## src/rtl/prescaled_updown_counter_pkg.sv

```systemverilog
// Shared constants for the prescaled up/down counter: overflow modes and legal width range.
package prescaled_updown_counter_pkg;
  localparam int MODE_WRAP     = 0;
  localparam int MODE_SATURATE = 1;
  localparam int WIDTH_MIN     = 2;
  localparam int WIDTH_MAX     = 32;
endpackage

```

## src/rtl/prescaled_updown_counter_tick_divider.sv

```systemverilog
// Enable-gated prescaler: raises adv on the last enabled cycle of each 2**PRESCALE_BITS period.
module tick_divider #(
  parameter int PRESCALE_BITS = 2
) (
  input  logic clock,
  input  logic reset_,
  input  logic enable,
  input  logic clear,
  output logic adv
);
  // Keep at least one register bit so the zero-prescale build needs no special port handling.
  localparam int PW = (PRESCALE_BITS == 0) ? 1 : PRESCALE_BITS;

  logic [PW-1:0] pre_q, pre_d;

  always_comb begin
    pre_d = pre_q;
    if (clear) begin
      pre_d = '0;
    end else if (enable) begin
      pre_d = pre_q + 1'b1;
    end
  end

  always_ff @(posedge clock or negedge reset_) begin
    if (!reset_) begin
      pre_q <= '0;
    end else begin
      pre_q <= pre_d;
    end
  end

  assign adv = enable && ((PRESCALE_BITS == 0) || (&pre_q));
endmodule

```

## src/rtl/prescaled_updown_counter.sv

```systemverilog
// Up/down counter advanced by a prescaled enable, with wrap or saturate overflow handling.
module prescaled_updown_counter
  import prescaled_updown_counter_pkg::*;
#(
  parameter int WIDTH         = 16,
  parameter int PRESCALE_BITS = 2,
  parameter int SATURATE      = MODE_WRAP
) (
  input  logic             clock,
  input  logic             reset_,
  input  logic             enable,
  input  logic             up,
  input  logic [WIDTH-1:0] step,
  input  logic             load,
  input  logic [WIDTH-1:0] load_value,
  output logic [WIDTH-1:0] counter,
  output logic             tick,
  output logic             overflow,
  output logic             at_max,
  output logic             at_min
);
  logic             adv;
  logic [WIDTH-1:0] counter_q, counter_d;
  logic             tick_q, tick_d;
  logic             overflow_q, overflow_d;
  logic [WIDTH:0]   ext;

  tick_divider #(
    .PRESCALE_BITS (PRESCALE_BITS)
  ) u_tick_divider (
    .clock  (clock),
    .reset_ (reset_),
    .enable (enable),
    .clear  (load),
    .adv    (adv)
  );

  // The extra top bit is the carry on add and the borrow on subtract.
  always_comb begin
    counter_d  = counter_q;
    tick_d     = 1'b0;
    overflow_d = 1'b0;
    ext        = up ? ({1'b0, counter_q} + {1'b0, step})
                    : ({1'b0, counter_q} - {1'b0, step});
    if (load) begin
      counter_d = load_value;
    end else if (adv) begin
      tick_d     = 1'b1;
      overflow_d = ext[WIDTH];
      if ((SATURATE == MODE_SATURATE) && ext[WIDTH]) begin
        counter_d = up ? '1 : '0;
      end else begin
        counter_d = ext[WIDTH-1:0];
      end
    end
  end

  always_ff @(posedge clock or negedge reset_) begin
    if (!reset_) begin
      counter_q  <= '0;
      tick_q     <= 1'b0;
      overflow_q <= 1'b0;
    end else begin
      counter_q  <= counter_d;
      tick_q     <= tick_d;
      overflow_q <= overflow_d;
    end
  end

  assign counter  = counter_q;
  assign tick     = tick_q;
  assign overflow = overflow_q;
  assign at_max   = &counter_q;
  assign at_min   = ~|counter_q;
endmodule

```

## config.mk

```make
export PLATFORM = ihp-sg13g2
export DESIGN_NAME = prescaled_updown_counter
export DESIGN_NICKNAME = d
export VERILOG_FILES = /design/src/rtl/prescaled_updown_counter_pkg.sv /design/src/rtl/prescaled_updown_counter_tick_divider.sv /design/src/rtl/prescaled_updown_counter.sv
export SDC_FILE = /design/constraint.sdc
export NUM_CORES = 1
export LEC_CHECK = 0
export BUFFER_PORTS_ARGS = -buffer_cell sg13g2_buf_2
export CORE_UTILIZATION = 60
export CTS_CLUSTER_DIAMETER = 100
export DETAILED_ROUTE_END_ITERATION = 8
export PLACE_DENSITY_LB_ADDON = 0.05
export SYNTH_ARGS = -nofsm -noshare
export SYNTH_HDL_FRONTEND = slang
export SYNTH_SLANG_ARGS = --single-unit
```

## constraint.sdc

```tcl
create_clock -name clock -period 5.6 [get_ports clock]
set_input_delay 0.28 -clock clock [delete_from_list [all_inputs] [get_ports clock]]
set_output_delay 0.28 -clock clock [all_outputs]
set_load 0.02 [all_outputs]
```

Word level (Yosys, flattened, before mapping)
Index checks and enable logic that the tools add are counted.

Add/subtract/negate cells: 3. Reduce and logical (&&, ||, !) cells: 7. Muxes and demuxes: 9.

Operators with widths (number): 16-bit two-way mux (2); 16-bit by 16-bit adder with 17-bit output (1); 17-bit two-way mux (1); 16-bit by 16-bit subtractor with 17-bit output (1); 16-bit AND reduction (1); 16-bit OR reduction (1); 1-bit two-way mux (4); 2-bit two-way mux (2); 2-bit nonzero test (2); 2-bit by 1-bit adder with 2-bit output (second input constant) (1); 2-bit AND reduction (1); 1-bit logical AND (1); 1-bit logical NOT (1).

Flip-flop bits (word level): 20. Word-level logic and storage cells: 23. Input bits: 37.

Depth between registers and ports, before layout
Gate-level depths: netlist of the first run.

Word-level depth: 4. Mapped depth: 14.

Modules after synthesis
A second synthesis of the first run with hierarchy kept.

Cell total of the unflattened synthesis: 370. Area total of the unflattened synthesis: 4534.0 um^2.

By module, submodules not included: prescaled_updown_counter (cells each 361, instances 1, area each 4356.1 um^2); tick_divider (cells each 9, instances 1, area each 177.8 um^2).

Least setup slack after synthesis of the first run
No wires, ideal clock.

Path type: input-to-reg. Start: in step[1]. End: reg counter_q[15], in the netlist counter[15]. Setup time: 0.131 ns. Stages on the path: 14. Setup slack: 3.393 ns. Arrival time: 2.075 ns. Data required time: 5.469 ns. Buffers on the path: 1. Cell sequence: buf_8 -> nor4_2 -> nor2_1 -> xnor2_1 -> and2_1 -> a221oi_1 -> a22oi_1 -> nor3_2 -> o21ai_1 -> a21o_2 -> a221oi_1 -> nor2_2 -> mux2_1 -> nand4_1.

Cells in the longest elaborated chain, start to end: 4. Elaborated cells on any way between the ends: 5. Classes of those cells: add/sub: 2; mux: 3.

Ends and longest elaborated chain: start: declaration (RTL line prescaled_updown_counter.sv:13) `input logic [WIDTH-1:0] step,`; 16-bit by 16-bit subtractor with 17-bit output / 16-bit by 16-bit adder with 17-bit output (equally long branches) (RTL line prescaled_updown_counter.sv:44, prescaled_updown_counter.sv:43); 17-bit two-way mux * (RTL line prescaled_updown_counter.sv:43) `ext = up ? ({1'b0, counter_q} + {1'b0, step})`; 16-bit two-way mux * (RTL line prescaled_updown_counter.sv:47) `end else if (adv) begin`; 16-bit two-way mux * (RTL line prescaled_updown_counter.sv:45) `if (load) begin`; end signal: assignment (RTL line prescaled_updown_counter.sv:64) `counter_q <= counter_d;`; end: declaration (RTL line prescaled_updown_counter.sv:23) `logic [WIDTH-1:0] counter_q, counter_d;`.

Every way passes the cells marked *; elsewhere a longest branch is shown, timed or not. The select of a mux whose other input is x is not followed. A chain may end at the register's enable or synchronous reset.

Worst setup path after layout of the first run
Start: in up. End: reg counter_q[15], in the netlist counter[15].

Cells in the longest elaborated chain, start to end: 3.

Ends and longest elaborated chain: start: declaration (RTL line prescaled_updown_counter.sv:12) `input logic up,`; 17-bit two-way mux (RTL line prescaled_updown_counter.sv:43); 16-bit two-way mux (RTL line prescaled_updown_counter.sv:47); 16-bit two-way mux (RTL line prescaled_updown_counter.sv:45).

No other way between the ends. The select of a mux whose other input is x is not followed.

==> results.yml, run 1 <==
timing:
  period_needed_ns: 2.50
  setup_viol: 0
  slew_violations: 0
  fin_worst_skew_ns: 0.00524
  tns_ns: 0
  fmax_ghz: 0.401
  holdWs_ns: 0.246
  drv_fanout: 0
  rsz0062_at_grt: "no"
  worstMarginPinSlew_ns: 0.347
  max_slew_margin_pct: 86.2
  hold_viol_final: 0
  fin_crit_sh_pct: 44.6
final_layout:
  drive_gt1_share_pct: 19.4
  nets: 436
  antennaDiodeCount: 0
  area_growth_pct: 12.4
logic_synthesis:
  yosysSeqAreaShare_pct: 23.1
  ys_types: 37
  syn_nets: 369
  synth-main-ff-cell: "dfrbpq_1"
  synth-seq-cells: 20
  ys_top_cells_by_count: "nand2_1 (39), nor2_1 (31), xnor2_1 (29)"
  syn_avg_cell_area_um2: 12.8
  ys_warn_count: 1
  synth_area_leaders: "dfrbpq_1 (23%), xnor2_1 (9.9%), nand2_1 (6.7%), nor2_1 (5.3%), o21ai_1 (4.9%)"
  yosysMostFrequentCell: "nand2_1"
  yosysTopAreaCellShare_pct: 23.1
  syn_area_um2: 4240
  synthCells: 332
  synth_top_cell_by_area: "dfrbpq_1"
worst_setup_path:
  path_class: "in2reg"
  cp-startpoint: "up"
  arrival_ns: 2.57
  r2r-start: "counter[1]"
  critical_path.top_delay_family: "buffers and inverters"
  crit_chain: "buf_2, buf_1, buf_1, buf_1, inv_1, nand2_1, a21oi_1, nor4_2, nand3_1, a22oi_1, nor3_2, o21ai_1, a21o_2, a221oi_1, nor2_2, mux2_1, nand4_1"
  critPathRequiredTime_ns: 5.67
  path_buf_inv: 5
  worstSetupStartpointType: "primary input"
  worstPathMaxFanout: 8
  cpMostUsedCell: "buf_1"
  worst_path_max_delay_cell: "buf_1"
  reg2reg_slack_ns: 3.21
  end_kind: "flop"
  slowest_delay_ns: 0.20
  r2r-end: "counter[15]"
  r2r_cells: 13
clocking:
  clkLatencyLatePin_ns: 0.19
  cts_tree: "done"
  post-cts-setup-buffers: 0
  h-tree-depth: 2
  ctsResizeCount: 0
  ctsHoldBuffers: 0
  root_buffer: "buf_4"
  numCtsBuffers: 5
  clk_path_buf_depth: 2
  cts_sinks: 20
  clkTransAtPathRegs_ns: 0.04
floorplan:
  row_count: 21
  core_um2: 6630
  start_util_pct: 64.0
  ioPinCount: 57
  die_height_um: 119
  taps: 0
  dieArea_um2: 14200
  die_x_um: 119
route:
  drt_iter0_markers: 115
  wirelength_mm: 9.08
  drc: 0
  drt_pre_antenna_iters: 4
  avgViaCountPerCell: 6.24
  postRouteAntennaNets: 0
  via_count: 2477
  wire_per_inst_um: 22.9
global_route:
  top_usage_layer: "Metal2"
  grtUsagemetal4_pct: 0
  antenna_found_initial: 0
  metal2_usage_pct: 21.9
  gr-usage-metal3_pct: 14.9
  grt_usage_pct: 9.01
  grt_pass1_wl_mm: 14.7
  grt_max_degree: 9
  grt.overflow.total: 0
  grt_pass1_vias: 2442
power_and_ir_drop:
  cellPowerDensity_nw_per_um2: 90.2
  ir_worst_vdd_mv: 0.573
  leakagePower_nw: 138
placed_design:
  port_buffers: 56
  gp_congestion: 0.511
  place_hpwl_mm: 7.30
job:
  maxCapViolations: 0
status:
  status: "finished clean"
worst_hold_path:
  min_to: "counter[13]"
  min_path_type: "in2reg"
  holdCritStartpoint: "load_value[13]"
  hold_depth: 3
routing by layer:
metal / wire [um] / vias up
Metal1: - / 1309
Metal2: 4560 / 1109
Metal3: 4260 / 59
Metal4: 260 / 0
Metal5: 0 / -
where the power goes:
group / switching [mW] / internal, mW / total, mW
Clock: 0.0333 / 0.0328 / 0.0662
Sequential: 0.0151 / 0.207 / 0.222
Combinational: 0.0790 / 0.0630 / 0.142
area by class of cell:
cell class                      instances  area, um^2
Multi-Input combinational cell        280        2970
Clock buffer                            5        72.6
Timing Repair Buffer                   80         682
Sequential cell                        20         980
Inverter                               12        65.3
Fill cell                             342        1860
per-stage QoR:
stage	utilization (%)	total power, mW	cells	instance area (um^2)	setup slack (ns)
floorplan	-	0.323	332	4240	3.39
global placement	70.8	0.361	392	4700	3.02
detailed placement	70.8	0.364	392	4700	2.94
CTS	71.9	0.431	397	4770	3.14
global route	71.9	0.455	397	4770	2.91
finish	71.9	0.430	397	4770	3.10
how the worst max path moves through the flow:
stage	endpoint	slack (ns)	cells past startpoint
3_3_place_gp	counter[15]	3.02	17
4_1_cts	counter[15]	3.14	17
6_report	counter[15]	3.10	17
5_1_grt	counter[15]	2.91	13
2_1_floorplan	counter[15]	3.39	14
3_5_place_dp	overflow	2.94	17
worst register-to-register path, stage by stage (launching register included):
cell,delay [ns]
dfrbpq_1,0.26
or2_1,0.14
nand3_1,0.14
nand4_1,0.10
nand4_1,0.23
a221oi_1,0.25
a22oi_1,0.20
nor3_2,0.14
o21ai_1,0.11
a21o_2,0.17
a221oi_1,0.18
nor2_2,0.12
mux2_1,0.15
nand4_1,0.07
flip-flops by register name (all words and copies together), names as in the netlist:
register / count
counter: 16
u_tick_divider.pre_q: 2
overflow: 1
tick: 1
cells in the final DEF (no fill, tap or decap), types with 11 or more instances in the layout:
cell	Yosys	routed
a21oi_1	14	14
buf_1	12	24
buf_2	2	56
dfrbpq_1	20	20
inv_1	12	12
nand2_1	39	39
nand3_1	18	18
nand4_1	14	14
nor2_1	31	31
nor4_1	11	11
o21ai_1	23	23
xnor2_1	29	29
logic make-up after synthesis:
family                    count (synthesis)  share of synthesized area (%)
and+or+nand+nor                         177                           39.1
AOI/OAI and AO/OA                        54                           13.2
xor gates and xnor gates                 39                           13.3
buffers and inverters                    32                           6.93
DFF                                      20                           23.1
muxes                                    10                           4.28
Note: power is estimated with default switching activity, not from simulation.
==> inputs of run 2 (changes only) <==
--- a/config.mk
+++ b/config.mk
@@ -5,8 +5,9 @@
 export SDC_FILE = /design/constraint.sdc
 export NUM_CORES = 1
 export LEC_CHECK = 0
+export ABC_AREA = 1
 export BUFFER_PORTS_ARGS = -buffer_cell sg13g2_buf_2
-export CORE_UTILIZATION = 60
+export CORE_UTILIZATION = 55
 export CTS_CLUSTER_DIAMETER = 100
 export DETAILED_ROUTE_END_ITERATION = 8
 export PLACE_DENSITY_LB_ADDON = 0.05
==> constraint.sdc (replaced) <==
create_clock -name clock -period 2.3 [get_ports clock]
set_input_delay 0.115 -clock clock [delete_from_list [all_inputs] [get_ports clock]]
set_output_delay 0.115 -clock clock [all_outputs]
set_load 0.02 [all_outputs]
==> run 2 against run 1 <==
  * Non-clock buffer count down 16
  * Cell count down 10%
  * Via count down 23%
  * Synthesized area down 20%
  * Global-route usage down 0.95 points
  * First-iteration DRC count down 23%
  * Final area down 17%
  * Clock skew up 0.0028 ns
  * Hold slack worse by 0.12 ns
==> results.yml, run 2 <==
timing:
  period_needed_ns: 2.03
  rsz0062_at_grt: "no"
  drv_fanout: 0
  setup_viol: 0
  hold_viol_final: 0
  max_slew_margin_pct: 88.1
  worstMarginPinSlew_ns: 0.299
  fmax_ghz: 0.494
  slew_violations: 0
  setup_ws_ns: 0.274
  fin_worst_skew_ns: 0.00801
  tns_ns: 0
  fin_crit_sh_pct: 88.1
worst_setup_path:
  worstPathMaxFanout: 3
  cpMostUsedCell: "nor2_2"
  arrival_ns: 2.10
  path_class: "in2reg"
  path_buf_inv: 8
  end_kind: "flop"
  worstSetupStartpointType: "primary input"
  slowest_delay_ns: 0.14
  critPathRequiredTime_ns: 2.37
  worst_path_max_delay_cell: "or2_1"
  critical_path.top_delay_family: "simple AND/OR/NAND/NOR gates"
logic_synthesis:
  yosysSeqAreaShare_pct: 28.9
  syn_area_um2: 3390
  synth-main-ff-cell: "dfrbpq_1"
  yosysTopAreaCellShare_pct: 28.9
  synth_top_cell_by_area: "dfrbpq_1"
  yosysMostFrequentCell: "nand2_1"
  synth_area_leaders: "dfrbpq_1 (29%), nand2_1 (12%), inv_1 (7.7%), nor2_1 (7.1%), nand3_1 (5.6%)"
  synth-seq-cells: 20
  ys_types: 28
  ys_top_cells_by_count: "nand2_1 (56), inv_1 (48), nor2_1 (33)"
  ys_warn_count: 1
  synthCells: 292
  syn_avg_cell_area_um2: 11.6
  syn_nets: 329
clocking:
  numCtsBuffers: 5
  ctsResizeCount: 0
  post-cts-setup-buffers: 0
  root_buffer: "buf_4"
  clk_path_buf_depth: 2
  cts_sinks: 20
  clkTransAtPathRegs_ns: 0.04
  cts_tree: "done"
  ctsHoldBuffers: 0
  clkLatencyLatePin_ns: 0.19
  h-tree-depth: 2
floorplan:
  die_x_um: 114
  die_height_um: 114
  row_count: 20
  core_um2: 5910
  ioPinCount: 57
  taps: 0
  dieArea_um2: 12900
  start_util_pct: 57.3
power_and_ir_drop:
  ir_worst_vdd_mv: 3.02
  cellPowerDensity_nw_per_um2: 274
  leakagePower_nw: 137
  p_total_mw: 1.08
final_layout:
  nets: 395
  area_growth_pct: 16.2
  largest_register_ffs: 16
  finalInstanceArea_um2: 3940
  nFillCells: 352
  antennaDiodeCount: 0
  stdcell_count: 356
  multi_input_comb_area_um2: 2040
  final_cell_mix: "nand2_1 (56), buf_2 (56), inv_1 (48)"
  seq_area_um2: 980
  drive_gt1_share_pct: 23.6
route:
  avgViaCountPerCell: 5.38
  drt_pre_antenna_iters: 4
  metal4_length_um: 200
  wire_per_inst_um: 20.7
  postRouteAntennaNets: 0
  drt_iter0_markers: 88
  drc: 0
  metal3_wirelength_mm: 3.12
  via_count: 1916
  wirelength_mm: 7.37
  drt-metal2-wl_mm: 4.05
placed_design:
  placed_cells: 351
  place_hpwl_mm: 6.38
  port_buffers: 56
  gp_congestion: 0.505
  place_ws_ns: 0.0794
  dpl_cell_area_um2: 3870
global_route:
  grt_pass1_vias: 1924
  grt_usage_pct: 8.06
  antenna_found_initial: 0
  grt_max_degree: 9
  grt.overflow.total: 0
  grt_pass1_wl_mm: 11.7
job:
  maxCapViolations: 0
worst_hold_path:
  min_path_type: "in2reg"
status:
  status: "finished clean"
[run 2: path summary, 6_finish.rpt]
check	from	endpoint	slack, ns	cells after the start
worst max-delay path	step[1]	counter[15]	0.27	30
worst min-delay path	load_value[11]	counter[11]	0.13	3
worst max register to register	counter[0]	counter[15]	0.28	23
worst min register to register	u_tick_divider.pre_q[0]	u_tick_divider.pre_q[0]	0.30	2
max in group asynchronous	reset_	counter[10]	1.83	2
min in group asynchronous	reset_	counter[2]	0.15	1
[run 2: cells by family (layout without fill, tap and decap cells)]
family / Yosys count / count (layout) / synth area share [%]
buf+inv: 54 / 118 / 10.9
compound gates: 37 / 37 / 10.8
xor+xnor: 20 / 20 / 8.57
simple gates: 161 / 161 / 40.9
flops: 20 / 20 / 28.9
[run 2: layer usage]
metal	track usage [%]	part of all wire, %	vias up
Metal5	0	0	-
Metal4	0	2.7	0
Metal3	12.5	42	45
Metal2	20.7	55	800
Metal1	-	-	1071
[run 2: tightest hold or removal path: stages]
cell and delay (ns):
buf_2 0.06, nand2_1 0.04, nand3_1 0.07
[run 2: metrics by stage]
step	utilization, %	hold WS [ns]
floorplan	-	0.212
global placement	65.4	0.280
detailed placement	65.4	0.292
CTS	66.6	0.123
global route	66.6	0.121
finish	66.6	0.128
[run 2: where the power goes]
| group | switching, mW | internal, mW | total, mW |
|---|---|---|---|
| logic | 0.212 | 0.143 | 0.356 |
| registers | 0.0338 | 0.532 | 0.566 |
| clock network | 0.0769 | 0.0799 | 0.157 |
| total | 0.323 | 0.755 | 1.08 |
[run 2: final cells by class]
type                            count  area share (%)
Timing Repair Buffer               64            14.4
Clock buffer                        5            1.84
Sequential cell                    20            24.9
Inverter                           49            7.09
Multi-Input combinational cell    218            51.8
